===== config.mk =====
export PLATFORM = asap7
export DESIGN_NAME = device_mux_n
export DESIGN_NICKNAME = d
export VERILOG_FILES = /design/src/rtl/device_mux_n.sv
export SDC_FILE = /design/constraint.sdc
export NUM_CORES = 1
export LEC_CHECK = 0
export ABC_AREA = 0
export BUFFER_PORTS_ARGS = -buffer_cell BUFx2_ASAP7_75t_R
export CAP_MARGIN = 0
export CORE_AREA = 1 1 13.1 13.3
export CORNER = TC
export CTS_BUF_LIST = BUFx4_ASAP7_75t_R BUFx8_ASAP7_75t_R
export DETAILED_ROUTE_END_ITERATION = 12
export DIE_AREA = 0 0 14.1 14.3
export GPL_ROUTABILITY_DRIVEN = 0
export HOLD_SLACK_MARGIN = 6.0
export PLACE_DENSITY = 0.89
export REMOVE_ABC_BUFFERS = 1
export SLEW_MARGIN = 20
export SYNTH_ARGS = -nofsm -noshare
export SYNTH_HDL_FRONTEND = slang
export SYNTH_SLANG_ARGS = --single-unit

===== constraint.sdc =====
# times in ps, capacitances in fF
create_clock -name clk -period 320 [get_ports clk]
set_clock_uncertainty 10 [all_clocks]
set_input_delay 64 -clock clk [delete_from_list [all_inputs] [get_ports clk]]
set_output_delay 64 -clock clk [all_outputs]
set_load 1 [all_outputs]

===== src/rtl/device_mux_n.sv =====
// ============================================================================
//  Module      : device_mux_n
//  Description : 68000-style single-master to NUM_SLAVES-slave bus
//                multiplexer with base/mask address decode, registered
//                transfer sequencing, read-data capture, bus-error response
//                for unmapped addresses and a watchdog for silent slaves.
//  Revision    : 1.0  initial release
// ============================================================================
`timescale 1ns/1ps
`default_nettype none

module device_mux_n #(
    parameter int NUM_SLAVES = 4,
    parameter int ADDR_W     = 32,
    parameter int DATA_W     = 16,
    // Slave 0 occupies the rightmost (least significant) field: RAM at 0,
    // then UART and peripheral windows at 0x100000/0x100100/0x100200.
    parameter logic [NUM_SLAVES*ADDR_W-1:0] SLAVE_BASE =
        {32'h00100200, 32'h00100100, 32'h00100000, 32'h00000000},
    parameter logic [NUM_SLAVES*ADDR_W-1:0] SLAVE_MASK =
        {32'hFFFFFF00, 32'hFFFFFF00, 32'hFFFFFF00, 32'hFFF00000},
    parameter int TIMEOUT    = 255
) (
    input  logic                         clk,
    input  logic                         reset,
    input  logic [DATA_W-1:0]            master_write,
    output logic [DATA_W-1:0]            master_read,
    input  logic [ADDR_W-1:0]            master_addr,
    input  logic                         master_uds,
    input  logic                         master_lds,
    output logic                         master_ack,
    output logic                         master_berr,
    input  logic [NUM_SLAVES*DATA_W-1:0] slave_read,
    output logic [DATA_W-1:0]            slave_write,
    output logic [ADDR_W-1:0]            slave_addr,
    output logic [NUM_SLAVES-1:0]        slave_uds,
    output logic [NUM_SLAVES-1:0]        slave_lds,
    input  logic [NUM_SLAVES-1:0]        slave_ack,
    output logic [ADDR_W-1:0]            err_addr
);

    localparam int SEL_W = (NUM_SLAVES > 1) ? $clog2(NUM_SLAVES) : 1;
    // Timer value on the last ACTIVE cycle before the watchdog fires.
    localparam logic [15:0] TIMEOUT_LAST = 16'((TIMEOUT == 0) ? 0 : TIMEOUT - 1);

    typedef enum logic [1:0] {
        ST_IDLE   = 2'd0,
        ST_ACTIVE = 2'd1,
        ST_DONE   = 2'd2
    } state_t;

    state_t              state_q, state_d;
    logic [SEL_W-1:0]    sel_q, sel_d;
    logic [15:0]         timer_q, timer_d;
    logic [DATA_W-1:0]   read_q, read_d;
    logic                ack_q, ack_d;
    logic                berr_q, berr_d;
    logic [ADDR_W-1:0]   err_addr_q, err_addr_d;

    logic                hit_any;
    logic [SEL_W-1:0]    hit_idx;
    logic                sel_ack;
    logic [DATA_W-1:0]   sel_data;
    logic                master_req;

    assign master_req  = master_uds | master_lds;
    assign slave_write = master_write;
    assign slave_addr  = master_addr;
    assign master_read = read_q;
    assign master_ack  = ack_q;
    assign master_berr = berr_q;
    assign err_addr    = err_addr_q;

    // Address decode: scan downward so the lowest matching index wins.
    always_comb begin
        hit_any = 1'b0;
        hit_idx = '0;
        for (int i = NUM_SLAVES - 1; i >= 0; i--) begin
            if ((master_addr & SLAVE_MASK[i*ADDR_W +: ADDR_W]) ==
                (SLAVE_BASE[i*ADDR_W +: ADDR_W] & SLAVE_MASK[i*ADDR_W +: ADDR_W])) begin
                hit_any = 1'b1;
                hit_idx = SEL_W'(i);
            end
        end
    end

    // Pick the ack and read lane of the slave owning the current transfer.
    always_comb begin
        sel_ack  = 1'b0;
        sel_data = '0;
        for (int i = 0; i < NUM_SLAVES; i++) begin
            if (sel_q == SEL_W'(i)) begin
                sel_ack  = slave_ack[i];
                sel_data = slave_read[i*DATA_W +: DATA_W];
            end
        end
    end

    // Forward master byte strobes only to the selected slave, only in ACTIVE.
    always_comb begin
        slave_uds = '0;
        slave_lds = '0;
        if (state_q == ST_ACTIVE) begin
            for (int i = 0; i < NUM_SLAVES; i++) begin
                if (sel_q == SEL_W'(i)) begin
                    slave_uds[i] = master_uds;
                    slave_lds[i] = master_lds;
                end
            end
        end
    end

    // Transfer sequencer: next-state and next-output computation.
    always_comb begin
        state_d    = state_q;
        sel_d      = sel_q;
        timer_d    = timer_q;
        read_d     = read_q;
        ack_d      = ack_q;
        berr_d     = berr_q;
        err_addr_d = err_addr_q;
        case (state_q)
            ST_IDLE: begin
                if (master_req) begin
                    if (hit_any) begin
                        sel_d   = hit_idx;
                        timer_d = '0;
                        state_d = ST_ACTIVE;
                    end else begin
                        berr_d     = 1'b1;
                        err_addr_d = master_addr;
                        state_d    = ST_DONE;
                    end
                end
            end
            ST_ACTIVE: begin
                // A master that drops both strobes has abandoned the cycle;
                // that takes precedence over anything the slave does.
                if (!master_req) begin
                    state_d = ST_IDLE;
                end else if (sel_ack) begin
                    read_d  = sel_data;
                    ack_d   = 1'b1;
                    state_d = ST_DONE;
                end else if ((TIMEOUT != 0) && (timer_q == TIMEOUT_LAST)) begin
                    berr_d     = 1'b1;
                    err_addr_d = master_addr;
                    state_d    = ST_DONE;
                end else begin
                    timer_d = timer_q + 16'd1;
                end
            end
            ST_DONE: begin
                // Hold the response until the master releases its strobes.
                if (!master_req) begin
                    ack_d   = 1'b0;
                    berr_d  = 1'b0;
                    state_d = ST_IDLE;
                end
            end
            default: begin
                state_d = ST_IDLE;
            end
        endcase
    end

    // State and registered outputs, cleared asynchronously by reset.
    always_ff @(posedge clk or posedge reset) begin
        if (reset) begin
            state_q    <= ST_IDLE;
            sel_q      <= '0;
            timer_q    <= '0;
            read_q     <= '0;
            ack_q      <= 1'b0;
            berr_q     <= 1'b0;
            err_addr_q <= '0;
        end else begin
            state_q    <= state_d;
            sel_q      <= sel_d;
            timer_q    <= timer_d;
            read_q     <= read_d;
            ack_q      <= ack_d;
            berr_q     <= berr_d;
            err_addr_q <= err_addr_d;
        end
    end

endmodule

`default_nettype wire


==> results of run 1 <==
-- power breakdown --
group,switching [mW],internal [mW],total [mW]
registers,0.0514,0.388,0.440
clock network,0.0958,0.0736,0.169
logic,0.301,0.343,0.644
total,0.448,0.805,1.25
-- registers in the layout, summed over array words and instances (netlist names) --
name	count
err_addr	32
master_berr	1
sel_q	2
timer_q	16
master_read	16
state_q	2
master_ack	1
-- worst paths after layout --
check | from | cells after the start | endpoint | slack (ps)
min in group clk | master_addr[5] | 2 | err_addr[5]$_DFFE_PP0P_ | 13
worst min register to register | master_read[7]$_DFFE_PP0P_ | 1 | master_read[7]$_DFFE_PP0P_ | 46
worst max-delay path | timer_q[5]$_DFFE_PP0P_ | 8 | err_addr[7]$_DFFE_PP0P_ | -18
worst max register to register | timer_q[5]$_DFFE_PP0P_ | 8 | err_addr[7]$_DFFE_PP0P_ | -18
max in group asynchronous | reset | 3 | master_read[7]$_DFFE_PP0P_ | 197
worst min-delay path | reset | 2 | err_addr[10]$_DFFE_PP0P_ | 10
-- cells in the final DEF (no fill, tap or decap), types with 2 or more instances in the layout --
master and n:
BUFx12f 2, NAND2x1 48, NOR2x1 10, INVx2 3, OR5x1 3, BUFx4 11
OAI22x1 3, INVx3 4, BUFx3 65, AND4x1 8, AO21x1 44, AOI21x1 3
BUFx6f 7, AND2x2 4, OR4x1 14, AND3x1 8, BUFx2 187, INVx1 100
TIEHIx1 70, DFFASRHQNx1 70, OA21x2 41, OR2x2 4, OAI21x1 23, OR3x1 26
BUFx8 3, OA211x2 39
-- metal layers --
layer / track usage (%) / vias to the layer above
M1: - / 2203
M2: 22.2 / 3005
M3: 17.7 / 530
M4: 4.03 / 130
M5: 3.68 / 16
M6: 0.553 / 0
M7: 0 / -
-- worst max-delay path: stages, from the launching register on --
cell         delay, ps
DFFASRHQNx1         66
OR4x1               43
OR5x1               50
BUFx3               25
OAI21x1             10
OA211x2             35
BUFx12f             24
AO21x1              24
OA21x2              22
-- through the flow --
step           instances  area [sq um]  hold slack [ps]  power [mW]  setup TNS (ps)
4_1_cts              897          88.1             9.76        1.25            -134
5_1_grt              902          89.0             9.52        1.30            -545
6_report             902          89.0             9.54        1.25            -451
3_5_place_dp         876          85.2             46.4        1.08           -1066
3_3_place_gp         876          85.2             45.9        1.07            -995
2_1_floorplan        530          62.7             44.8       0.840          -18677
-- area by class of cell --
| class | count | area, sq um |
|---|---|---|
| tap | 90 | 2.62 |
| sequential | 70 | 26.5 |
| clock buffer | 11 | 1.20 |
| multi-input combinational | 287 | 28.9 |
| inverter | 104 | 4.65 |
| timing repair buffer | 265 | 21.6 |
| clock inverter | 5 | 0.408 |
| tie | 70 | 3.06 |
| fill | 730 | 57.3 |
-- what timing repair did --
item / in CTS / in global routing
setup buffers: 4 / 2
endpoints found under the setup margin: 56 / 54
pin swaps: 5 / 12
gates cloned: 1 / 3
hold buffers: 0 / 0
resized for setup: 21 / 12
-- synth_stat cells --
library cell and count:
OR2x2 4, OR3x1 26, TIEHIx1 1, BUFx6f 1, OAI22x1 3, OA31x2 1, OR5x1 3, AND2x2 5
OR4x1 14, OAI21x1 23, AOI211x1 1, AO222x2 1, AND4x1 8, NOR2x1 10, AO221x1 1, AOI22x1 1
OA211x2 38, BUFx3 3, AND3x1 9, BUFx2 71, OA21x2 41, AO21x1 44, NAND2x1 48, INVx1 104
AOI21x1 3, DFFASRHQNx1 70, XNOR2x2 1, AO32x1 1
-- cells by family after synthesis --
logic type             count (synthesis)
AND/OR/NAND/NOR                      127
buffers and inverters                179
flip-flops                            70
XOR/XNOR                               1
other                                  1
AO/OA/AOI/OAI                        158
==> run summary, run 1 <==
H-tree levels = 3
CTS tree = done
GRT Util Overall = 9.70%
Synth top area share = 40.6%
RSZ-0062 raised after global routing = yes
Core ar. = 146 sq um
Vias in the first global route = 5190
Synth-to-Final Area Change = 36.3%
Fin crit share = 106%
Slew Limit Fails = 0
Total CTS buffers = 9
Status = finished, violations left
Via count = 5884
Post-DP HPWL = 1280 um
Mean Syn Cell Area = 0.122 sq um
Residual DRC = 0
First-pass GRT wire length = 2540 um
Post-Syn Area = 65.3 sq um
Clk slew on worst S/H paths = 24 ps
M3 wire length = 741 um
Worst Tran Pin Value = 106 ps
Compound-gate portion of the synthesized area = 25.9%
Xor/xnor share of the synthesized area = 0.246%
Synthesis Warnings = 1
Initial DRC Count = 154
Final Hold Viols = 0
Failing checks = negative setup slack
Leak Pwr = 72.8 nW
IO buf count = 193
Nets = 927
Io pins = 226
Setup Viol. Count Final = 39
Share of layout cells above drive strength 1 = 46.6%
VDD IR-drop max = 4.42 mV
Setup crit end kind = flip-flop
DIE AREA = 202 sq um
Cells after Synth = 536
Final min period = 338 ps
Max-capacitance violation count = 0
Largest family of logic cells by synthesized area = compound AO/OA/AOI/OAI gates
M4 Wirelength = 279 um
Pre-CTS WS = -27.1 ps
Yosys reg bits = 70
Wirelength per Cell = 1.86 um
Initial Util = 44.6%
Top layer in use = M6
Clock sink count = 70
Chip Height = 14.3 um
Sequential element share of the synthesized area = 40.6%
Detail-routed via count per cell = 6.52
Maximum clock frequency = 2960 MHz
Netlist cell types = 28
ANT cells = 0
Critical path class = reg -> reg
Remaining global-route overflow = 0
TritonRoute pass-1 iters = 4
M2 WL = 530 um
Core Util, Final = 60.8%
Final wirelength = 1670 um
Yosys top cell by area = DFFASRHQNx1
Arr. time, crit path = 373 ps
Crit start category = flip-flop
Area share of fa/ha/maj cells after synthesis = 0%
Die width = 14.1 um
Simple-Gate Fraction of Synth Area = 17.6%
Synth area leaders = DFFASRHQNx1 41%, BUFx2 7.9%, INVx1 7.0%
Max_slew headroom = 66.8%
Row count = 45
Clk Latency, worst-skew pair = 63 ps
P per Cell Area = 14100 nW/um^2
ANT nets after route = 0
Hold WC Path Type = in -> async
Largest net degree at the start of global routing = 49
CP Data Required Time = 355 ps
Crit-path max FO = 32
Max clock buf depth = 2
Clock Tree Root = BUFx4
Final WS setup = -17.8 ps
Power figures use the tool's default switching activity.
==> inputs of run 2 (changes only) <==
--- a/config.mk
+++ b/config.mk
@@ -8,14 +8,14 @@
 export ABC_AREA = 0
 export BUFFER_PORTS_ARGS = -buffer_cell BUFx2_ASAP7_75t_R
 export CAP_MARGIN = 0
-export CORE_AREA = 1 1 13.1 13.3
+export CORE_AREA = 1 1 13.2 19.4
 export CORNER = TC
 export CTS_BUF_LIST = BUFx4_ASAP7_75t_R BUFx8_ASAP7_75t_R
 export DETAILED_ROUTE_END_ITERATION = 12
-export DIE_AREA = 0 0 14.1 14.3
+export DIE_AREA = 0 0 14.2 20.4
 export GPL_ROUTABILITY_DRIVEN = 0
 export HOLD_SLACK_MARGIN = 6.0
-export PLACE_DENSITY = 0.89
+export PLACE_DENSITY = 0.67
 export REMOVE_ABC_BUFFERS = 1
 export SLEW_MARGIN = 20
 export SYNTH_ARGS = -nofsm -noshare
==> run 2 against run 1 <==
Net effect:
- the flow still finishes with violations (negative setup slack)
- sequential share of layout area down 0.29 points
- count of clock-buffer cells in the layout up 1
- critical path depth unchanged
- global-route usage down 2.4 points
- highest routed layer unchanged
- combinational power up 3%
- register-to-register slack better by 6 ps
- sequential power about the same
- critical path type unchanged
- sequential cell count unchanged
- first-iteration DRC count down 25%
- total power up 0.45%
==> run summary, run 2 (same netlist as run 1, synthesis figures left out) <==
Cell Chain, Critical Path = OR4x1 > OR5x1 > BUFx3 > OAI21x1 > OA211x2 > BUFx10 > AO21x1 > OA21x2
Failing checks = negative setup slack
Maximum clock frequency = 3010 MHz (+1.7%)
Placed Cells = 918 (+4.8%)
DIE AREA = 290 sq um (+44%)
Chip Height = 20.4 um (+43%)
Max-capacitance violation count = 0 (unchanged)
Post-DP HPWL = 1350 um (+5.3%)
Max_slew headroom = 57.3% (-9.6 points)
IO buf count = 193 (unchanged)
Row count = 67 (+49%)
Via count = 5646 (-4.0%)
Final Power = 1.26 mW (+0.45%)
Leading cell types in the layout, fill and taps excluded = 189 x BUFx2, 101 x INVx1, 70 x DFFASRHQNx1, 70 x TIEHIx1, 67 x BUFx3
Setup crit end kind = flip-flop
Initial DRC Count = 116 (-25%)
TritonRoute pass-1 iters = 4 (unchanged)
Status = finished, violations left
Leak Pwr = 71.5 nW (-1.8%)
Critical path class = reg -> reg
First-pass GRT wire length = 2660 um (+4.5%)
Clk Latency, worst-skew pair = 63 ps (about the same)
Reg2Reg Depth = 8 (unchanged)
Residual DRC = 0 (unchanged)
Detail-routed via count per cell = 5.96 (-8.6%)
Setup Viol. Count Final = 44 (+13%)
P per Cell Area = 14000 nW/um^2 (-0.52%)
Post-route insts no fill = 947 (+5.0%)
Final min period = 332 ps (-5.56 ps)
Synth-to-Final Area Change = 37.6%
RSZ-0062 raised after global routing = yes
Hold WC Path Type = in -> reg
Remaining global-route overflow = 0 (unchanged)
Wirelength per Cell = 1.84 um (-0.66%)
ANT nets after route = 0 (unchanged)
Max reg flops = 32 (unchanged)
Crit-path max FO = 32 (unchanged)
Slowest cell on crit path = DFFASRHQNx1
VDD IR-drop max = 3.03 mV (-32%)
Core ar. = 220 sq um (+50%)
Slew Limit Fails = 0 (unchanged)
Arr. time, crit path = 367 ps (-6 ps)
ANT cells = 0 (unchanged)
Most common cell after layout, fill and taps aside = BUFx2
Max clock buf depth = 2 (unchanged)
Initial Util = 29.7% (-15 points)
Worst Tran Pin Value = 137 ps (+30.6 ps)
Share of layout cells above drive strength 1 = 46.5% (-0.057 points)
Die width = 14.2 um (+0.71%)
CP Buf/Inv Count = 2 (unchanged)
Fin crit share = 104% (-1.7 points)
GRT Util Overall = 7.31% (-2.4 points)
Cell family with most CP delay = simple AND/OR/NAND/NOR gates
Clk slew on worst S/H paths = 21 ps (-3 ps)
Final Hold Viols = 0 (unchanged)
Clock Tree Root = BUFx4
Total CTS buffers = 9 (unchanged)
Io pins = 226 (unchanged)
Cell depth of the worst min-delay path = 2
Final WS setup = -12.3 ps (+5.56 ps)
Nets = 930 (+0.32%)
CTS tree = done
Clock sink count = 70 (unchanged)
CP Data Required Time = 355 ps (about the same)
Slowest cell delay on critical path = 62 ps (-4 ps)
Critical path depth in cells = 8 (unchanged)
Crit start category = flip-flop
Vias in the first global route = 5419 (+4.4%)
Largest net degree at the start of global routing = 71 (+45%)
Final wirelength = 1750 um (+4.3%)
H-tree levels = 3 (unchanged)
[run 2: routing by layer]
layer  wire [um]  GRT usage [%]  part of all wire (%)
M2           580           14.0                    33
M3           819           14.9                    47
M4           224           3.61                    13
M5           110           3.10                   6.3
M6            10          0.383                  0.57
M7             0              0                     0
[run 2: final timing paths]
path                                             from                         end  slack, ps
max in group asynchronous                       reset      timer_q[5]$_DFFE_PP0P_        237
max reg2reg                    timer_q[7]$_DFFE_PP0P_    err_addr[29]$_DFFE_PP0P_        -12
max                            timer_q[7]$_DFFE_PP0P_    err_addr[29]$_DFFE_PP0P_        -12
min                                    master_addr[3]     err_addr[3]$_DFFE_PP0P_         13
min reg2reg                master_read[4]$_DFFE_PP0P_  master_read[4]$_DFFE_PP0P_         45
min in group asynchronous                       reset  master_read[6]$_DFFE_PP0P_         17
[run 2: per-stage QoR]
| stage | TNS (ps) | hold slack [ps] | setup slack, ps | instance area [sq um] | utilization, % |
|---|---|---|---|---|---|
| 2_1_floorplan | -18677 | 44.8 | -316 | 62.7 | - |
| 3_3_place_gp | -979 | 45.9 | -24.9 | 86.4 | 39.3 |
| 3_5_place_dp | -1102 | 46.4 | -29.0 | 86.4 | 39.3 |
| 4_1_cts | -307 | 10.0 | -10.3 | 89.6 | 40.8 |
| 5_1_grt | -721 | 7.37 | -18.5 | 89.9 | 40.9 |
| 6_report | -392 | 13.4 | -12.3 | 89.9 | 40.9 |
[run 2: cell type report]
class	instances	area, sq um
inverter	104	4.61
multi-input combinational	286	28.8
clock inverter	2	0.117
clock buffer	12	1.30
tap	134	3.91
timing repair buffer	269	21.6
tie	70	3.06
fill	1156	130
sequential	70	26.5
[run 2: timing repair]
| item | CTS | global route |
|---|---|---|
| setup buffers | 11 | 2 |
| setup endpoints to repair | 55 | 55 |
| gates resized for setup | 20 | 3 |
| cloned | 2 | 0 |
| hold buffers | 0 | 0 |
| pin swaps | 4 | 5 |
[run 2: power breakdown]
group	total, mW	internal [mW]	switching (mW)
sequential	0.439	0.389	0.0506
clock	0.159	0.0734	0.0854
combinational	0.661	0.359	0.302
total	1.26	0.821	0.438
